==> config.mk <==
export PLATFORM = ihp-sg13g2
export DESIGN_NAME = seg_scan_ctrl
export DESIGN_NICKNAME = d
export VERILOG_FILES = /design/src/rtl/seg_scan_ctrl.sv
export SDC_FILE = /design/constraint.sdc
export NUM_CORES = 1
export LEC_CHECK = 0
export BUFFER_PORTS_ARGS = -buffer_cell sg13g2_buf_2
export CORE_MARGIN = 20
export CORE_UTILIZATION = 30
export DETAILED_ROUTE_END_ITERATION = 10
export PLACE_DENSITY = 0.46
export REMOVE_ABC_BUFFERS = 1
export SYNTH_ARGS = -nofsm -noshare
export SYNTH_HDL_FRONTEND = slang
export SYNTH_SLANG_ARGS = --single-unit
export TNS_END_PERCENT = 5
==> constraint.sdc <==
create_clock -name clk -period 1.6 [get_ports clk]
set_input_delay 0.16 -clock clk [delete_from_list [all_inputs] [get_ports clk]]
set_output_delay 0.16 -clock clk [all_outputs]
set_load 0.02 [all_outputs]
==> src/rtl/seg_scan_ctrl.sv <==
// seg_scan_ctrl: time-multiplexed 8-digit seven-segment scan controller.
// Each digit owns a slot of TICK_DIV clocks. The first BLANK_CYC clocks of
// every slot are a guard phase with all digits dark. After that, the digit's
// shadowed value is driven. All outputs are registered, so they lag the
// scan state by one clock.
// Optional feature macro: LEADING_ZERO_BLANK_EN (leading-zero suppression).
module seg_scan_ctrl #(
  parameter int TICK_DIV  = 100000,
  parameter int BLANK_CYC = 4
) (
  input  logic       clk,
  input  logic       rst_n,
  input  logic       en,
  input  logic       wr_en,
  input  logic [2:0] wr_addr,
  input  logic [4:0] wr_data,
  output logic [6:0] inv_leds,
  output logic [7:0] enb_leds,
  output logic       frame_done
);

  localparam int             CW        = $clog2(TICK_DIV);
  localparam logic [CW-1:0]  CNT_LAST  = CW'(TICK_DIV - 1);
  localparam logic [CW-1:0]  CNT_GUARD = CW'(BLANK_CYC);
  localparam logic [4:0]     ENTRY_BLANK = 5'b10000;

  typedef enum logic [1:0] {
    ST_IDLE  = 2'd0,
    ST_GUARD = 2'd1,
    ST_DRIVE = 2'd2
  } state_t;

  // Active-low {g,f,e,d,c,b,a} pattern for one hex digit.
  function automatic logic [6:0] hex7(input logic [3:0] v);
    logic [6:0] seg;
    case (v)
      4'h0:    seg = 7'h40;
      4'h1:    seg = 7'h79;
      4'h2:    seg = 7'h24;
      4'h3:    seg = 7'h30;
      4'h4:    seg = 7'h19;
      4'h5:    seg = 7'h12;
      4'h6:    seg = 7'h02;
      4'h7:    seg = 7'h78;
      4'h8:    seg = 7'h00;
      4'h9:    seg = 7'h10;
      4'hA:    seg = 7'h08;
      4'hB:    seg = 7'h03;
      4'hC:    seg = 7'h46;
      4'hD:    seg = 7'h21;
      4'hE:    seg = 7'h06;
      4'hF:    seg = 7'h0E;
      default: seg = 7'h7F;
    endcase
    return seg;
  endfunction

  logic [4:0]    digit_buf_r [8];
  logic [4:0]    shadow_r;
  logic [CW-1:0] div_cnt_r;
  logic [2:0]    slot_r;
  logic [6:0]    inv_leds_r;
  logic [7:0]    enb_leds_r;
  logic          frame_done_r;

  state_t        state_s;
  logic          wrap_s;
  logic          latch_s;
  logic          lz_blank_s;
  logic [6:0]    inv_nxt_s;
  logic [7:0]    enb_nxt_s;

  assign wrap_s  = en && (div_cnt_r == CNT_LAST);
  assign latch_s = en && (div_cnt_r == {CW{1'b0}});

`ifdef LEADING_ZERO_BLANK_EN
  logic [4:0] snap_r [8];
  logic [7:0] keep_s;
  logic       acc_s;

  // Snapshot of the whole buffer taken together with the shadow latch.
  always_ff @(posedge clk) begin
    if (!rst_n) begin
      for (int i = 0; i < 8; i++) snap_r[i] <= ENTRY_BLANK;
    end else if (latch_s) begin
      for (int i = 0; i < 8; i++) snap_r[i] <= digit_buf_r[i];
    end else begin
      for (int i = 0; i < 8; i++) snap_r[i] <= snap_r[i];
    end
  end

  // A digit is kept if it or any higher digit holds a visible non-zero value.
  always_comb begin
    acc_s  = 1'b0;
    keep_s = 8'h00;
    for (int i = 7; i >= 0; i--) begin
      acc_s     = acc_s | (~snap_r[i][4] & (snap_r[i][3:0] != 4'd0));
      keep_s[i] = acc_s;
    end
    keep_s[0] = 1'b1;
  end

  assign lz_blank_s = ~keep_s[slot_r];
`else
  assign lz_blank_s = 1'b0;
`endif

  // Digit buffer: direct write port, no backpressure.
  always_ff @(posedge clk) begin
    if (!rst_n) begin
      for (int i = 0; i < 8; i++) digit_buf_r[i] <= ENTRY_BLANK;
    end else if (wr_en) begin
      digit_buf_r[wr_addr] <= wr_data;
    end else begin
      for (int i = 0; i < 8; i++) digit_buf_r[i] <= digit_buf_r[i];
    end
  end

  // Scan state and next-output decode from the current counters.
  always_comb begin
    state_s   = ST_IDLE;
    enb_nxt_s = 8'hFF;
    inv_nxt_s = 7'h7F;
    if (!en) begin
      state_s = ST_IDLE;
    end else if (div_cnt_r < CNT_GUARD) begin
      state_s = ST_GUARD;
    end else begin
      state_s = ST_DRIVE;
    end
    case (state_s)
      ST_IDLE, ST_GUARD: begin
        enb_nxt_s = 8'hFF;
        inv_nxt_s = 7'h7F;
      end
      ST_DRIVE: begin
        if (shadow_r[4] || lz_blank_s) begin
          enb_nxt_s = 8'hFF;
          inv_nxt_s = 7'h7F;
        end else begin
          enb_nxt_s = ~(8'd1 << slot_r);
          inv_nxt_s = hex7(shadow_r[3:0]);
        end
      end
      default: begin
        enb_nxt_s = 8'hFF;
        inv_nxt_s = 7'h7F;
      end
    endcase
  end

  // Slot counters, shadow latch and registered outputs.
  always_ff @(posedge clk) begin
    if (!rst_n) begin
      div_cnt_r    <= {CW{1'b0}};
      slot_r       <= 3'd0;
      shadow_r     <= ENTRY_BLANK;
      enb_leds_r   <= 8'hFF;
      inv_leds_r   <= 7'h7F;
      frame_done_r <= 1'b0;
    end else begin
      enb_leds_r   <= enb_nxt_s;
      inv_leds_r   <= inv_nxt_s;
      frame_done_r <= wrap_s && (slot_r == 3'd7);
      if (latch_s) begin
        shadow_r <= digit_buf_r[slot_r];
      end else begin
        shadow_r <= shadow_r;
      end
      if (wrap_s) begin
        div_cnt_r <= {CW{1'b0}};
        slot_r    <= slot_r + 3'd1;
      end else if (en) begin
        div_cnt_r <= div_cnt_r + {{(CW-1){1'b0}}, 1'b1};
        slot_r    <= slot_r;
      end else begin
        div_cnt_r <= div_cnt_r;
        slot_r    <= slot_r;
      end
    end
  end

  assign inv_leds   = inv_leds_r;
  assign enb_leds   = enb_leds_r;
  assign frame_done = frame_done_r;

endmodule

Word level (Yosys, flattened, before mapping)
Memory sizes are Yosys's and may differ from the RTL's. A register that Yosys moved wholly into a read port is not among the register bits.
Cells that the tools add are included.

word-level totals
  latch bits = 0
  memory bits (writable) = 40
  register bits after elaboration = 29
  input bits = 12
  output and inout port bits = 16
  ROM bits = 112
  memories kept = 2

operators by class
  reductions and logical operators = 9
  equality and inequality tests = 4
  order comparisons = 1
  shift operators = 1
  bitwise operators = 11
  muxes and demuxes = 20
  $add $sub $neg = 2
  divide/modulo/power cells = 0
  multiply operators = 0

memories
  name              words  bits a word  read ports  clocked after Yosys merged registers in  write ports  line  RTL
  (name not given)  16     7            1           1                                        0            36    case (v)
  digit_buf_r       8      5            1           1                                        8            58    logic [4:0] digit_buf_r [8];

operators with widths
  cell                                                                   count
  5-bit 2-to-1 mux                                                       9
  17-bit by 1-bit adder with 17-bit output, second input constant        1
  17-bit == test, second input constant                                  1
  17-bit zero test                                                       1
  17-bit by 3-bit < comparator with 1-bit output, second input constant  1
  1-bit 2-to-1 mux                                                       8
  8-bit NOT                                                              1
  1-bit OR                                                               8
  1-bit by 3-bit << shifter with 8-bit output, first input constant      1
  5-bit OR reduction                                                     1
  2-bit 2-to-1 mux                                                       2
  3-bit by 1-bit adder with 3-bit output, second input constant          1
  3-bit == test, second input constant                                   1
  1-bit logical AND                                                      3
  3-bit 2-to-1 mux                                                       1
  3-bit OR reduction                                                     1
  2-bit == test, second input constant                                   1
  1-bit NOT                                                              2
  2-bit AND reduction                                                    1
  2-bit OR reduction                                                     1
  1-bit zero test                                                        1
  0-bit != test                                                          1

Longest topological paths before layout
Gate-level depths: netlist of run 1.

  word-level depth = 6
  depth in mapped cells = 7
  gate-level depth less buffers = 5

Worst setup path after synthesis of run 1
OpenSTA, ideal clock, no wires.

  path type = reg2reg
  from = register div_cnt_r[1]
  to = register div_cnt_r[10]
  arrival = 1.098 ns
  period minus slack after synthesis = 1.219 ns
  path buffers = 0
  cell stages (with the launch flop) = 6
  slack = 0.381 ns
  cells stage by stage = dfrbpq_1 nand4_1 nor3_2 nand4_1 xor2_1 nor2_2

on the way
  longest elaborated chain between the ends = 3

RTL lines
  what                                                                              line  RTL
  start, declared                                                                   60    logic [CW-1:0] div_cnt_r;
  start signal, assigned                                                            155   div_cnt_r <= {CW{1'b0}};
  start signal, assigned                                                            171   div_cnt_r <= {CW{1'b0}};
  start signal, assigned                                                            174   div_cnt_r <= div_cnt_r + {{(CW-1){1'b0}}, 1'b1};
  branches (longest 3 deep; another with 17-bit by 1-bit adder with 17-bit output)  -

Several ways; the timed one is not identified.
A chain may end at the register's enable or synchronous reset.

Worst setup path in the final report of run 1
  from = register div_cnt_r[1]
  to = register slot_r[2]

on the way
  longest elaborated chain between the ends = 2

RTL lines
  what                  line  RTL
  17-bit == test        73    assign wrap_s = en && (div_cnt_r == CNT_LAST);
  1-bit logical AND     73
  end signal, assigned  172   slot_r <= slot_r + 3'd1;
  end signal, assigned  175   slot_r <= slot_r;
  end signal, assigned  178   slot_r <= slot_r;
  end, declared         61    logic [2:0] slot_r;

No other way between the ends.

==> results of run 1 <==
-- state kept, by name, indices dropped and copies added, names as in the netlist --
signal / cells
frame_done: 1
div_cnt_r: 17
slot_r: 3
shadow_r: 5
enb_leds: 8
digit_buf_r: 40
inv_leds: 7
-- stage by stage --
stage               util [%]  area, µm²
CTS                     38.3       8950
floorplan                  -       7610
global placement        34.7       8120
detailed placement      34.7       8120
finish                  38.3       8950
global route            38.3       8950
-- per-layer routing --
layer | up-vias | GRT usage [%] | wire, µm
Metal5 | - | 0 | 0
Metal4 | 0 | 0 | 120
Metal3 | 20 | 8.17 | 6120
Metal2 | 1390 | 11.2 | 6510
Metal1 | 1714 | - | -
-- kinds of logic after synthesis --
group / Yosys count / share of synthesized area (%)
xor+xnor: 17 / 3.43
mux: 14 / 4.09
compound gates: 71 / 9.18
simple gates: 210 / 25.0
other cells: 1 / 0.101
buf+inv: 30 / 3.00
flops: 81 / 55.2
-- cell usage after synthesis --
cell type	instances	area share, %
nand4_1	8	1.2
or3_2	1	0.20
buf_8	1	0.33
tiehi	1	0.10
nor2_2	3	0.45
o21ai_1	52	6.6
nand2b_2	1	0.20
mux2_1	12	3.0
nor3_2	2	0.45
nand2b_1	17	2.1
a21oi_1	13	1.6
buf_1	19	1.9
nor4_2	1	0.30
nand2_1	85	8.6
and2_1	16	2.0
a21o_1	1	0.18
mux4_1	2	1.1
xor2_1	12	2.4
dfrbpq_1	81	55
nor4_1	4	0.61
nor2_1	26	2.6
xnor2_1	5	1.0
a221oi_1	1	0.20
a22oi_1	4	0.60
or3_1	1	0.18
nand3b_1	3	0.53
inv_1	10	0.76
nand3_1	28	3.5
nor2b_1	7	0.88
nor3_1	4	0.50
and4_1	3	0.61
-- critical path: cells and delay by family, from the launching register on --
family / cells / cell delay [ps]
muxes: 1 / 150
and+or+nand+nor: 3 / 560
DFF: 1 / 230
buffers and inverters: 2 / 310
-- worst max path at each step --
stage	startpoint	to	slack, ps
final	div_cnt_r[1]	slot_r[2]	240
after global routing	div_cnt_r[12]	shadow_r[2]	100
after CTS	div_cnt_r[1]	slot_r[2]	230
after detailed placement	div_cnt_r[12]	shadow_r[1]	250
after global placement	div_cnt_r[12]	shadow_r[1]	300
after floorplan	div_cnt_r[1]	div_cnt_r[10]	380
-- cell type report --
class                      instances  area [µm²]
clock inverter                    15        81.6
multi-input combinational        312        3000
sequential                        81        3970
fill                            1506       14400
tie                               81         588
clock buffer                      17         749
inverter                          10        54.4
timing repair buffer              62         504
-- cells in the final DEF (no fill, tap or decap), drive strengths merged, types with 13 or more instances in the layout --
cell | Yosys | final
tiehi | 1 | 81
dfrbpq | 81 | 81
nor2 | 29 | 29
nand2b | 18 | 18
inv | 10 | 25
and2 | 16 | 16
o21ai | 52 | 52
a21oi | 13 | 13
nand3 | 28 | 28
nand2 | 85 | 85
buf | 20 | 79
-- report_power, final --
part           switching, mW  internal, mW
clock                  0.682          1.52
combinational         0.0809        0.0368
sequential            0.0101          2.69
total                  0.773          4.25
==> results.ini, run 1 <==
[grt]
grt_use_total_pct=4.75
grt_pass1_wl_mm=20.3
overflow=0
grt_pass1_vias=3296
antenna_found_initial=0
grt_start_max_net_pins=17

[critical_path]
cp.arrival_ps=1540
cp_slowest_cell=nand4_1
worst_setup_path_end_kind=flop
worst-r2r-setup-slack_ps=240
worstSetupStartpointType=flop
cp_max_fo=5
reg2regPathDepth=6
required_ps=1780
cpMostUsedCell=buf_1
critPathMaxStageDelay_ps=280
cp_cell_sequence=nand4_1, buf_1, nor4_2, buf_1, nand3_1, mux2_1
crit_type=flop to flop
r2r-start=div_cnt_r[1]
rr_endpoint=slot_r[2]

[timing]
report.final.setup_viol=0
rsz0062_at_grt=false
slew_headroom_pct=82.6
drv_slew=0
fin_crit_sh_pct=85.0
max_freq_mhz=735
hold_ws_ps=81.9
drv_fanout=1
period_needed_ps=1360
worstMarginPinSlew_ps=436
timing.final.ws_setup_ps=240
hold_viol=0
fin_setup_tns_ps=0
clock-skew-final_ps=3.17

[detailed_routing]
drc=0
ant_nets=0
finalWirelength_mm=12.8
drt_iter0_drc=134
vias=3124
firstDrtPassIters=4
via_per_inst=5.40
wl_per_cell_um=22.1

[final_layout]
nNetsFinal=577
area_growth_pct=24.4
fin_cells=578
drive_above_1_share_pct=9.52
antenna_cells=0

[logic_synthesis]
ys_ff_latch=81
synth_area_um2=7190
avgSynthCellArea_um2=17.0
yosysSeqAreaShare_pct=55.2
synthDistinctLibCells=31
netlist_instances=424
yosys_warnings=1

[run_status]
status=complete, but fails checks
violations=fanout limit

[worst_hold_path]
hp-class=input pin to flop
hold_end=digit_buf_r[7][1]
hp-start=wr_data[1]
hold_depth=3

[floorplan]
nWellTaps=0
ios=28
chipHeight_um=195
core_um2=23400
die_x_um=195
initial_core_util_pct=30.8
row_count=40
dieArea_um2=38000

[clock_tree]
numCtsBuffers=17
clk_pin_slew_worst_paths_ps=30
post-cts-setup-buffer-count=0
cts.sinks=81
root_buffer=buf_8
cts_resized=0
clk_latency_ps=300
clockBufferDepth=2
cts_hold_buf=0
cts_tree=built
htree_levels=4

[place]
dp_cells=546
dp_hpwl_mm=9.61
pre_cts_slack_ps=248
place_congestion=0.500
io_buffers=27

[power]
powerDensity_nw_per_um2=561
p_leak_nw=936
total_power_mw=5.02
irDropWorstVdd_mv=10.5

[flow_run]
maxCapViolCount=0

Power figures use the tool's default switching activity.
==> run 2, diff against run 1 <==
--- a/config.mk
+++ b/config.mk
@@ -5,6 +5,7 @@
 export SDC_FILE = /design/constraint.sdc
 export NUM_CORES = 1
 export LEC_CHECK = 0
+export ABC_AREA = 1
 export BUFFER_PORTS_ARGS = -buffer_cell sg13g2_buf_2
 export CORE_MARGIN = 20
 export CORE_UTILIZATION = 30
==> run 2 against run 1 <==
Net effect: the flow still finishes with violations (fanout limit); clock skew rose by 15 ps; clock power about the same; first-iteration DRC count decreased by 36%; flip-flop and latch count unchanged; synthesized area is 7.0% lower; routed wire length is 4.5% lower; synthesized cell count down 2.4%; cell area down 6.1%; power hardly changed; highest routed layer unchanged.
==> results.ini, run 2 <==
[place]
io_buffers=27  ; unchanged
dp_cells=529  ; was 546
place_congestion=0.494  ; was 0.500
dp_hpwl_mm=9.34  ; was 9.61 mm
pre_cts_slack_ps=188  ; was 248 ps

[final_layout]
fin_cells=561  ; was 578
antenna_cells=0  ; unchanged
largest_reg_flops=40  ; unchanged
final_core_util_pct=39.3  ; was 38.3%
fillers=1400  ; was 1,506
nNetsFinal=560  ; was 577
drive_above_1_share_pct=9.45  ; was 9.52%
final_cell_mix=81 x dfrbpq_1, 81 x tiehi, 72 x nand2_1, 70 x inv_1, 43 x nor2_1  ; was 85 x nand2_1, 81 x dfrbpq_1, 81 x tiehi, 52 x o21ai_1, 32 x buf_1
area_growth_pct=25.7  ; was 24.4%
largest_register=digit_buf_r  ; unchanged

[clock_tree]
cts_resized=0  ; unchanged
cts.sinks=81  ; unchanged
numCtsBuffers=17  ; unchanged
clk_latency_ps=310  ; was 300 ps
cts_hold_buf=0  ; unchanged
htree_levels=4  ; unchanged
clockBufferDepth=2  ; unchanged
cts_tree=built  ; unchanged
clk_pin_slew_worst_paths_ps=30  ; about the same
post-cts-setup-buffer-count=0  ; unchanged
root_buffer=buf_8  ; unchanged

[timing]
report.final.setup_viol=0  ; unchanged
timing.final.ws_setup_ps=194  ; was 240 ps
drv_slew=0  ; unchanged
hold_viol=0  ; unchanged
rsz0062_at_grt=false  ; unchanged
fin_setup_tns_ps=0  ; unchanged
worstMarginPinSlew_ps=417  ; was 436 ps
clock-skew-final_ps=18.2  ; was 3.17 ps
period_needed_ps=1410  ; was 1360 ps
max_freq_mhz=711  ; was 735 MHz
slew_headroom_pct=83.4  ; was 82.6%
fin_crit_sh_pct=87.8  ; was 85.0%
drv_fanout=1  ; unchanged

[detailed_routing]
via_per_inst=5.20  ; was 5.40
ant_nets=0  ; unchanged
finalWirelength_mm=12.2  ; was 12.8 mm
vias=2919  ; was 3,124
firstDrtPassIters=4  ; unchanged
drc=0  ; unchanged
drt_iter0_drc=86  ; was 134
wl_per_cell_um=21.7  ; was 22.1 µm

[critical_path]
cpMostUsedCell=nor3_2  ; was buf_1
rr_endpoint=div_cnt_r[16]  ; was slot_r[2]
cp.arrival_ps=1590  ; was 1540 ps
crit_type=flop to flop  ; unchanged
worst_setup_path_end_kind=flop  ; unchanged
cp_top_family=simple AND/OR/NAND/NOR gates  ; unchanged
crit_buf_inv=0  ; was 2
r2r-start=div_cnt_r[1]  ; unchanged
worst-r2r-setup-slack_ps=190  ; was 240 ps
reg2regPathDepth=9  ; was 6
critPathMaxStageDelay_ps=230  ; was 280 ps
cp_max_fo=4  ; was 5
cp_slowest_cell=dfrbpq_1  ; was nand4_1
required_ps=1780  ; about the same
cp_cell_sequence=nand2_2, nor3_2, nand4_1, nor3_2, nand3_1, nor3_2, nand2_2, nand2b_2, nor2b_2  ; was nand4_1, buf_1, nor4_2, buf_1, nand3_1, mux2_1
worstSetupStartpointType=flop  ; unchanged

[floorplan]
initial_core_util_pct=31.3  ; was 30.8%
die_x_um=189  ; was 195 µm
dieArea_um2=35800  ; was 38,000 µm²
row_count=38  ; was 40
nWellTaps=0  ; unchanged
chipHeight_um=189  ; was 195 µm
ios=28  ; unchanged
core_um2=21400  ; was 23,400 µm²

[logic_synthesis]
yosys_warnings=1  ; unchanged
synth_ff_type=dfrbpq_1  ; unchanged
yosysSeqAreaShare_pct=59.4  ; was 55.2%
synthDominantCellAreaShare_pct=59.4  ; was 55.2%
synth_top_area_cell=dfrbpq_1  ; unchanged
synth_area_um2=6690  ; was 7190 µm²
yosys.cell_count.top_type=dfrbpq_1  ; was nand2_1
synthTopCellsByArea=dfrbpq_1 59%, nand2_1 7.8%, o21ai_1 5.2%  ; was dfrbpq_1 55%, nand2_1 8.6%, o21ai_1 6.6%
avgSynthCellArea_um2=16.1  ; was 17.0 µm²
synthDistinctLibCells=27  ; was 31
synth_common_cells=81 x dfrbpq_1, 72 x nand2_1, 55 x inv_1, 43 x nor2_1, 38 x o21ai_1  ; was 85 x nand2_1, 81 x dfrbpq_1, 52 x o21ai_1, 28 x nand3_1, 26 x nor2_1
ys_ff_latch=81  ; unchanged
netlist_instances=414  ; was 424

[grt]
grt_pass1_vias=3227  ; was 3,296
grt_use_total_pct=4.92  ; was 4.75%
antenna_found_initial=0  ; unchanged
grt_pass1_wl_mm=19.7  ; was 20.3 mm
overflow=0  ; unchanged
grt_start_max_net_pins=17  ; unchanged

[worst_hold_path]
hold_depth=3  ; unchanged
hp-start=rst_n  ; was wr_data[1]
hp-class=input pin to flop  ; unchanged
hold_end=slot_r[2]  ; was digit_buf_r[7][1]

[flow_run]
maxCapViolCount=0  ; unchanged

[run_status]
violations=fanout limit  ; unchanged
status=complete, but fails checks  ; unchanged

[power]
irDropWorstVdd_mv=19.2  ; was 10.5 mV
p_leak_nw=836  ; was 936 nW
total_power_mw=5.02  ; about the same
powerDensity_nw_per_um2=598  ; was 561 nW/µm²

[run 2: cell count changes after synthesis, moves of 13 or more]
cell / delta
inv_1: +45
nor2_1: +17
and2_1: -14
a22oi_1: +19
nand2b_1: -16
nand2_1: -13
nor3_1: +18
o21ai_1: -14
[run 2: final cells by class]
cell class | instances | area (µm²) | area share (%)
flip-flops and latches | 81 | 3970 | 47.2
multi-input cells | 266 | 2330 | 27.7
clock buffers | 17 | 749 | 8.92
tie cells | 81 | 588 | 7.00
repair buffers | 46 | 385 | 4.58
inverters | 55 | 299 | 3.56
clock inverters | 15 | 81.6 | 0.972
[run 2: kinds of logic (layout without fill, tap and decap cells)]
kind of cell	Yosys count	in the layout	synth area share, %
buffers and inverters	66	133	5.67
DFF	81	81	59.4
xor gates and xnor gates	2	2	0.434
other	1	81	0.109
AOI/OAI and AO/OA	75	75	10.9
and+or+nand+nor	189	189	23.5
[run 2: through the flow]
step / cell area (µm²) / hold slack, ps
floorplan: 7190 / 247
global placement: 7570 / 279
detailed placement: 7570 / 283
CTS: 8400 / 54.3
global route: 8400 / 45.1
finish: 8400 / 66.5
[run 2: per-layer routing]
| metal | wire (µm) | global-route usage (%) |
|---|---|---|
| Metal2 | 6020 | 10.9 |
| Metal3 | 6090 | 8.95 |
| Metal4 | 69 | 0 |
| Metal5 | 0 | 0 |
[run 2: worst max path at each step]
stage                       from            end  slack, ps  cells past startpoint
finish              div_cnt_r[1]  div_cnt_r[16]        190                      9
CTS                 div_cnt_r[1]  div_cnt_r[16]        170                      9
global route        div_cnt_r[1]  div_cnt_r[16]         30                      9
detailed placement  div_cnt_r[1]  div_cnt_r[16]        190                      9
global placement    div_cnt_r[1]  div_cnt_r[16]        220                      9
floorplan           div_cnt_r[1]  div_cnt_r[16]        310                      9
[run 2: worst min-delay path, cell delays in order]
cell and delay, ps:
buf_2 90, o21ai_1 50, a21oi_1 30
[run 2: report_power, final]
group	internal, mW	switching, mW
clock network	1.52	0.679
logic	0.0288	0.0839
registers	2.69	0.0124
total	4.25	0.775
==> run 3, diff against run 2 <==
--- a/config.mk
+++ b/config.mk
@@ -10,7 +10,6 @@
 export CORE_MARGIN = 20
 export CORE_UTILIZATION = 30
 export DETAILED_ROUTE_END_ITERATION = 10
-export PLACE_DENSITY = 0.46
 export REMOVE_ABC_BUFFERS = 1
 export SYNTH_ARGS = -nofsm -noshare
 export SYNTH_HDL_FRONTEND = slang
==> run 3 against run 2 <==
Net effect: the run still ends with fanout limit unresolved; register-to-register slack lost 110 ps; sequential power about the same; clock power about the same; largest power group unchanged.
==> results.ini, run 3 (same netlist as run 2, synthesis figures left out) <==
[run_status]
status=complete, but fails checks  ; unchanged
violations=fanout limit  ; unchanged

[timing]
period_needed_ps=1510  ; was 1410 ps
drv_slew=0  ; unchanged
drv_fanout=1  ; unchanged
slew_headroom_pct=85.0  ; was 83.4%
max_freq_mhz=661  ; was 711 MHz
fin_setup_tns_ps=0  ; unchanged
hold_viol=0  ; unchanged
clock-skew-final_ps=10.1  ; was 18.2 ps
fin_crit_sh_pct=94.6  ; was 87.8%
worstMarginPinSlew_ps=377  ; was 417 ps
timing.final.ws_setup_ps=86.1  ; was 194 ps
report.final.setup_viol=0  ; unchanged

[clock_tree]
cts_tree=built  ; unchanged
htree_levels=4  ; unchanged
clk_pin_slew_worst_paths_ps=30  ; about the same
clockBufferDepth=2  ; unchanged
clk_latency_ps=300  ; was 310 ps
root_buffer=buf_8  ; unchanged
cts.sinks=81  ; unchanged
numCtsBuffers=17  ; unchanged

[place]
io_buffers=27  ; unchanged
pre_cts_slack_ps=109  ; was 188 ps
placed_cell_area_um2=7570  ; unchanged
dp_hpwl_mm=8.91  ; was 9.34 mm
place_congestion=0.512  ; was 0.494

[floorplan]
row_count=38  ; unchanged
dieArea_um2=35800  ; unchanged
die_x_um=189  ; unchanged
chipHeight_um=189  ; unchanged
nWellTaps=0  ; unchanged
ios=28  ; unchanged
core_um2=21400  ; unchanged
initial_core_util_pct=31.3  ; unchanged

[power]
p_leak_nw=840  ; was 836 nW
powerDensity_nw_per_um2=595  ; was 598 nW/µm²
irDropWorstVdd_mv=7.02  ; was 19.2 mV

[critical_path]
required_ps=1770  ; was 1780 ps
crit_type=flop to flop  ; unchanged
reg2regPathDepth=9  ; unchanged
r2r-start=div_cnt_r[0]  ; was div_cnt_r[1]
cpMostUsedCell=nor3_2  ; unchanged
worst-r2r-setup-slack_ps=90  ; was 190 ps
cp_slowest_cell=nand4_1  ; was dfrbpq_1
cp_max_fo=4  ; unchanged
worstSetupStartpointType=flop  ; unchanged
cp_cell_sequence=nand2_2, nor3_2, nand4_1, nor3_2, nand3_1, nor3_2, nand2_2, nand2b_2, nor2b_2  ; unchanged
cp_top_family=simple AND/OR/NAND/NOR gates  ; unchanged
worst_setup_path_end_kind=flop  ; unchanged
crit_buf_inv=0  ; unchanged
rr_endpoint=div_cnt_r[16]  ; unchanged
cp.arrival_ps=1690  ; was 1590 ps
critPathMaxStageDelay_ps=230  ; about the same

[final_layout]
fillers=1369  ; was 1,400
final_core_util_pct=39.5  ; was 39.3%
area_growth_pct=26.4  ; was 25.7%
seqCellArea_um2=3970  ; about the same
drive_above_1_share_pct=9.75  ; was 9.45%
final_common_cell=tiehi
largest_register=digit_buf_r  ; unchanged
finalInstanceArea_um2=8450  ; was 8400 µm²
final_cell_mix=81 x tiehi, 80 x dfrbpq_1, 72 x nand2_1, 70 x inv_1, 43 x nor2_1  ; was 81 x dfrbpq_1, 81 x tiehi, 72 x nand2_1, 70 x inv_1, 43 x nor2_1
multi_input_area_um2=2330  ; unchanged
antenna_cells=0  ; unchanged
largest_reg_flops=40  ; unchanged
nNetsFinal=563  ; was 560

[grt]
grt_start_max_net_pins=17  ; unchanged
antenna_found_initial=0  ; unchanged
grt_use_total_pct=4.60  ; was 4.92%
overflow=0  ; unchanged
grt_pass1_vias=3145  ; was 3,227
grt_pass1_wl_mm=19.0  ; was 19.7 mm

[worst_hold_path]
hp-start=rst_n  ; unchanged
hp-class=input pin to flop  ; unchanged
hold_end=slot_r[2]  ; unchanged
hold_depth=3  ; unchanged

[detailed_routing]
wl_per_cell_um=21.1  ; was 21.7 µm
wl_metal2_mm=5.98  ; was 6.02 mm
vias=3017  ; was 2,919
metal4WireLength_um=126  ; was 69 µm
ant_nets=0  ; unchanged
drc=0  ; unchanged
via_per_inst=5.35  ; was 5.20
firstDrtPassIters=4  ; unchanged
dr_wl_metal3_mm=5.78  ; was 6.09 mm
drt_iter0_drc=109  ; was 86
finalWirelength_mm=11.9  ; was 12.2 mm

[flow_run]
maxCapViolCount=0  ; unchanged

==> run 3: cell types whose count changed in the layout (fill, tap and decap cells not counted), sizes merged <==
cell / change
buf: +3
==> run 3: timing repair <==
action | 4_1_cts | 5_1_grt
endpoints found under the setup margin | 0 | 3
resized for setup | 0 | 1
setup buffers | 0 | 6
hold buffers | 0 | 0
==> run 3: worst reg2reg max path: stages (launching register included) <==
cell      delay, ps
dfrbpq_1        220
nand2_2          70
nor3_2           90
nand4_1         230
nor3_2          180
nand3_1         200
nor3_2          190
nand2_2          90
nand2b_2         40
nor2b_2          90
==> run 3: final cells by class <==
cell class | count | area share (%)
Sequential cell | 81 | 47.0
Multi-Input combinational cell | 266 | 27.6
Clock buffer | 17 | 8.87
Tie cell | 81 | 6.96
Timing Repair Buffer | 49 | 5.07
Inverter | 55 | 3.54
Clock inverter | 15 | 0.966
==> run 3: through the flow <==
step / instances / hold WS [ps] / total power, mW
global placement: 526 / 279 / 2.83
floorplan: 483 / 247 / 2.80
global route: 564 / 42.8 / 5.16
detailed placement: 526 / 282 / 2.84
finish: 564 / 56.6 / 5.03
CTS: 558 / 35.9 / 5.07
==> run 3: per-layer routing <==
layer,global-route usage [%],share of wire (%),up-vias
Metal1,-,-,1648
Metal2,10.3,50,1323
Metal3,8.31,49,42
Metal4,0,1.1,4
Metal5,0,0.13,-
==> run 3: where the power goes <==
group          switching, mW  internal, mW  total (mW)
Sequential            0.0123          2.69        2.71
Combinational         0.0840        0.0288       0.113
Clock                  0.686          1.52        2.21
==> run 3: worst max-delay path by stage <==
stage / startpoint / to / slack [ps] / depth (start not counted)
after global routing: div_cnt_r[0] / div_cnt_r[16] / -30 / 9
after floorplan: div_cnt_r[1] / div_cnt_r[16] / 310 / 9
after detailed placement: div_cnt_r[1] / div_cnt_r[16] / 110 / 9
final: div_cnt_r[0] / div_cnt_r[16] / 90 / 9
after global placement: div_cnt_r[1] / div_cnt_r[16] / 190 / 9
after CTS: div_cnt_r[1] / div_cnt_r[16] / 90 / 9
